--- config.mk ---
export PLATFORM = ihp-sg13g2
export DESIGN_NAME = fetch_stage
export DESIGN_NICKNAME = d
export VERILOG_FILES = /design/src/rtl/fetch_stage.sv
export SDC_FILE = /design/constraint.sdc
export NUM_CORES = 1
export LEC_CHECK = 0
export ABC_AREA = 1
export BUFFER_PORTS_ARGS = -buffer_cell sg13g2_buf_4
export CORE_MARGIN = 20
export CORE_UTILIZATION = 40
export CTS_CLUSTER_DIAMETER = 80
export DETAILED_ROUTE_END_ITERATION = 10
export PLACE_DENSITY = 0.7
export SYNTH_ARGS = -nofsm -noshare
export SYNTH_HDL_FRONTEND = slang
export SYNTH_SLANG_ARGS = --single-unit
--- constraint.sdc ---
create_clock -name clk -period 1.88 [get_ports clk]
set_input_delay 0 -clock clk [delete_from_list [all_inputs] [get_ports clk]]
set_output_delay 0 -clock clk [all_outputs]
set_load 0.01 [all_outputs]
--- src/rtl/fetch_stage.sv ---
// Instruction-fetch stage: owns the PC, addresses the instruction ROM and fills the
// IF/ID register, honouring control-unit redirects, stalls and misaligned targets.
module fetch_stage #(
  parameter int unsigned     XLEN      = 32,
  parameter logic [XLEN-1:0] RESET_PC  = XLEN'(32'hBFC00000),
  parameter logic [31:0]     NOP_INSTR = 32'h00000013
) (
  input  logic            clk,
  input  logic            rst,
  input  logic [1:0]      PCsrc,
  input  logic [XLEN-1:0] branch_target,
  input  logic [XLEN-1:0] alu_result,
  input  logic            stall,
  output logic [XLEN-1:0] imem_addr,
  input  logic [31:0]     imem_data,
  output logic [XLEN-1:0] pc_f,
  output logic [31:0]     instr_d,
  output logic [XLEN-1:0] pc_d,
  output logic [XLEN-1:0] pc_plus4_d,
  output logic            valid_d,
  output logic            misalign_err,
  output logic [XLEN-1:0] err_pc,
  output logic [31:0]     fetch_count
);

  localparam int unsigned InstrW = 32;
  localparam int unsigned CountW = 32;

  localparam logic [1:0] SrcBranch = 2'd1;
  localparam logic [1:0] SrcJalr   = 2'd2;

  // Architectural state
  logic [XLEN-1:0]   pcF;
  logic [InstrW-1:0] instrD;
  logic [XLEN-1:0]   pcD;
  logic [XLEN-1:0]   pcPlus4D;
  logic              validD;
  logic              misalignErr;
  logic [XLEN-1:0]   errPc;
  logic [CountW-1:0] fetchCount;

  // Next-state values
  logic [XLEN-1:0]   pcFNext;
  logic [InstrW-1:0] instrDNext;
  logic [XLEN-1:0]   pcDNext;
  logic [XLEN-1:0]   pcPlus4DNext;
  logic              validDNext;
  logic              misalignErrNext;
  logic [XLEN-1:0]   errPcNext;
  logic [CountW-1:0] fetchCountNext;

  logic [XLEN-1:0]   target;
  logic              redirect;
  logic [XLEN-1:0]   pcPlus4;

  // Redirect target selection; encoding 3 is reserved and behaves as sequential.
  always_comb begin
    target   = '0;
    redirect = 1'b0;
    case (PCsrc)
      SrcBranch: begin
        target   = branch_target;
        redirect = 1'b1;
      end
      SrcJalr: begin
        target   = {alu_result[XLEN-1:1], 1'b0};
        redirect = 1'b1;
      end
      default: begin
        target   = '0;
        redirect = 1'b0;
      end
    endcase
  end

  assign pcPlus4 = pcF + XLEN'(4);

  // Next-state logic: redirect beats stall, stall beats sequential fetch.
  always_comb begin
    pcFNext         = pcF;
    instrDNext      = instrD;
    pcDNext         = pcD;
    pcPlus4DNext    = pcPlus4D;
    validDNext      = validD;
    misalignErrNext = misalignErr;
    errPcNext       = errPc;
    fetchCountNext  = fetchCount;

    if (redirect) begin
      pcFNext    = {target[XLEN-1:2], 2'b00};
      instrDNext = NOP_INSTR;
      validDNext = 1'b0;
      // Only the first misaligned target is captured until reset.
      if (target[1] && !misalignErr) begin
        misalignErrNext = 1'b1;
        errPcNext       = target;
      end
    end else if (!stall) begin
      pcFNext        = pcPlus4;
      instrDNext     = imem_data;
      pcDNext        = pcF;
      pcPlus4DNext   = pcPlus4;
      validDNext     = 1'b1;
      fetchCountNext = fetchCount + CountW'(1);
    end
  end

  // State register with synchronous reset.
  always_ff @(posedge clk) begin
    if (rst) begin
      pcF         <= RESET_PC;
      instrD      <= NOP_INSTR;
      pcD         <= '0;
      pcPlus4D    <= '0;
      validD      <= 1'b0;
      misalignErr <= 1'b0;
      errPc       <= '0;
      fetchCount  <= '0;
    end else begin
      pcF         <= pcFNext;
      instrD      <= instrDNext;
      pcD         <= pcDNext;
      pcPlus4D    <= pcPlus4DNext;
      validD      <= validDNext;
      misalignErr <= misalignErrNext;
      errPc       <= errPcNext;
      fetchCount  <= fetchCountNext;
    end
  end

  assign imem_addr    = pcF;
  assign pc_f         = pcF;
  assign instr_d      = instrD;
  assign pc_d         = pcD;
  assign pc_plus4_d   = pcPlus4D;
  assign valid_d      = validD;
  assign misalign_err = misalignErr;
  assign err_pc       = errPc;
  assign fetch_count  = fetchCount;

endmodule

==> summary.md <==
| Metric | Value |
|---|---|
| Failing checks | hold timing, fanout limit, setup timing |
| PnR worst setup slack | -0.303 ns |
| Number of global-route vias before repair | 9,802 |
| Max frequency | 458 MHz |
| Rel. slew slack | 85.5% |
| Reg2Reg Launch Point | imem_addr[3] |
| Area growth syn-to-layout | 64.4% |
| Status | finished with violations |
| Gpl congestion | 0.620 |
| Synth warn | 1 |
| Area leader, netlist | dfrbpq_1 |
| Register area | 0.00922 mm^2 |
| Final instance area | 0.0266 mm^2 |
| Num tapcells | 0 |
| Clk Latency, worst-skew pair | 0.37 ns |
| WL final | 48,900 um |
| Power density of the placed cells | 409 mW/mm^2 |
| Fillers | 1,897 |
| Final Skew | 0.00745 ns |
| Placeable Area | 0.0394 mm^2 |
| Worst setup path end | imem_addr[9] |
| Tcrit/Tclk final | 116% |
| GRT overflow | 0 |
| Crit path required time | 2.12 ns |
| Post-synth top area share | 56.9% |
| Hold Slack | -0.00167 ns |
| Detailed Place HPWL | 36,700 um |
| CP max FO | 2 |
| Worst setup EP type | flip-flop |
| Max-cap viol count | 0 |
| Slew @ Worst Pin | 0.365 ns |
| Pins over their fanout limit | 1 |
| HP Class | input port to flip-flop |
| Maximum clock insertion buffer count | 3 |
| Post-Syn Area | 0.0162 mm^2 |
| Final antenna diode count | 0 |
| Minimum clock period | 2.18 ns |
| DIE HEIGHT | 241 um |
| Final Hold Fails | 2 |
| DRT iter0 DRCs | 494 |
| Routed len/inst | 27.2 um |
| First-pass GRT wire length | 72,700 um |
| Synth Instances | 1,011 |
| Pre-antenna DRT Iters | 4 |
| Total track usage | 11.0% |
| Vias per cell | 5.29 |
| Via count | 9,505 |
| Root buffer cell | buf_8 |
| Clk slew on worst S/H paths | 0.03 ns |
| Worst setup path start | imem_addr[3] |
| CP arrival | 2.42 ns |
| Slew Viols, Final | 0 |
| Reg2reg end | imem_addr[9] |
| CTS tree | done |
| Reg-to-reg setup timing slack | -0.30 ns |
| Peak supply drop | 10,400 uV |
| Post-Syn Area per Cell | 16.0 um^2 |
| Pre-CTS setup slack | -0.163 ns |
| Antenna-violating nets left | 0 |
| RSZ-0062 raised after global routing | true |
| # DRC | 0 |
| Startpoint types | flip-flop |
| Setup TNS | -3.67 ns |
| Layout cell share with drive strength beyond 1 | 25.3% |
| Seq/Total Area, Yosys | 56.9% |
| Initial antenna violation count | 0 |
| Final Net Count | 1,893 |
| Die Span X | 241 um |
| Die area | 0.0582 mm^2 |
| I/O pins | 327 |
| Final setup violation count | 20 |
| Min-Delay Startpoint | branch_target[8] |
| Ranking of synthesized cells by area | dfrbpq_1 57%, a21oi_1 8.6%, o21ai_1 6.0% |
| Site Rows | 52 |
| Synth cell types | 32 |
| Multi-input logic area | 0.00591 mm^2 |
| Sinks on Clock Net | 188 |
| Port Buffer Count | 317 |
| CTS H-tree lvls | 5 |
| Largest net degree at the start of global routing | 17 |
| R2R depth | 24 |
| Initial Utilization | 41.0% |
| Leakage | 1030 nW |
| Clock buffer count from CTS | 49 |
| Post-DP Area | 0.0226 mm^2 |
| Flops & latches, synth | 188 |
| Critical path class | flip-flop to flip-flop |
| Ys flop type | dfrbpq_1 |
-- metrics by stage --
| stage | power, mW | instances | utilization (%) |
|---|---|---|---|
| floorplan | 6.27 | 1205 | - |
| global placement | 6.94 | 1574 | 57.4 |
| detailed placement | 6.95 | 1574 | 57.4 |
| CTS | 10.9 | 1801 | 67.0 |
| global route | 11.2 | 1796 | 67.5 |
| finish | 10.9 | 1796 | 67.5 |
-- critical path, cell delays in order (launching register included) --
cell      delay [ns]
dfrbpq_2        0.19
nand2_2         0.06
nor3_2          0.10
buf_1           0.10
nand4_1         0.16
buf_1           0.11
buf_1           0.07
buf_1           0.06
buf_1           0.06
buf_1           0.07
buf_1           0.07
buf_1           0.08
buf_1           0.07
buf_1           0.07
buf_1           0.07
buf_1           0.07
buf_1           0.07
buf_1           0.06
buf_1           0.07
buf_1           0.06
buf_1           0.06
nand2_1         0.04
and2_2          0.12
nand2_2         0.05
a221oi_1        0.12
-- worst min path at each step --
stage	depth (start not counted)	endpoint
2_1_floorplan	2	instr_d[10]
3_3_place_gp	3	instr_d[19]
3_5_place_dp	3	instr_d[29]
4_1_cts	3	err_pc[8]
5_1_grt	3	err_pc[8]
6_report	3	err_pc[8]
-- cells in the mapped netlist, types with 2 or more instances --
cell,n
inv_1,89
a221oi_1,12
xor2_1,5
dfrbpq_1,188
nor2b_1,16
o21ai_1,107
nor3_2,6
nor4_2,2
nand2_2,2
nand4_1,11
nor4_1,2
a22oi_1,31
nor2_2,4
nor3_1,37
nand2b_1,3
and2_1,7
nor2_1,55
a21oi_1,154
buf_1,101
and3_1,2
nand2_1,132
nand3_1,21
xnor2_1,15
-- cells in the final DEF, fill, tap and decap left out, types with 21 or more instances in the layout --
cell,instances
dlygate4sd3_1,107
nand2_1,117
nand3_1,21
a22oi_1,31
a21oi_1,147
inv_1,88
tiehi,188
o21ai_1,107
buf_1,196
nor2_1,49
nor3_1,27
dfrbpq_1,182
buf_4,317
buf_8,38
-- state kept, by name (all words and copies together), names as in the netlist --
register	cells
err_pc	32
fetch_count	32
instr_d	32
imem_addr	30
pc_d	30
pc_plus4_d	30
misalign_err	1
valid_d	1
-- power breakdown --
group,total [mW],internal (mW),switching [mW]
registers,5.80,5.68,0.116
clock network,3.80,2.54,1.26
logic,1.30,0.660,0.641
-- area by class of cell --
class                           instances  share of cell area (%)
Multi-Input combinational cell        628                    22.2
Sequential cell                       188                    34.6
Clock buffer                           51                    5.71
Clock inverter                          4                  0.0818
Timing Repair Buffer                  639                    30.1
Tie cell                              196                    5.34
Inverter                               90                    1.88
-- cell families after synthesis --
family / synth area share, %
AOI/OAI and AO/OA: 17.8
xor gates and xnor gates: 1.79
buffers and inverters: 7.71
DFF: 56.9
other: 0.0897
and+or+nand+nor: 15.7
-- per-layer routing --
metal | vias up | routed length [um] | global-route usage, %
Metal1 | 4893 | - | -
Metal2 | 4384 | 25300 | 27.1
Metal5 | - | 25 | 0
Metal3 | 225 | 21800 | 17.5
Metal4 | 3 | 1790 | 0.517
-- timing repair --
item	in CTS	in global routing
setup endpoints to repair	15	47
resized for setup	6	51
hold buffers	108	0
endpoints found under the hold margin	80	0
pin swaps	13	19
setup buffers	66	25
No activity file was read; power rests on OpenSTA's default activity.
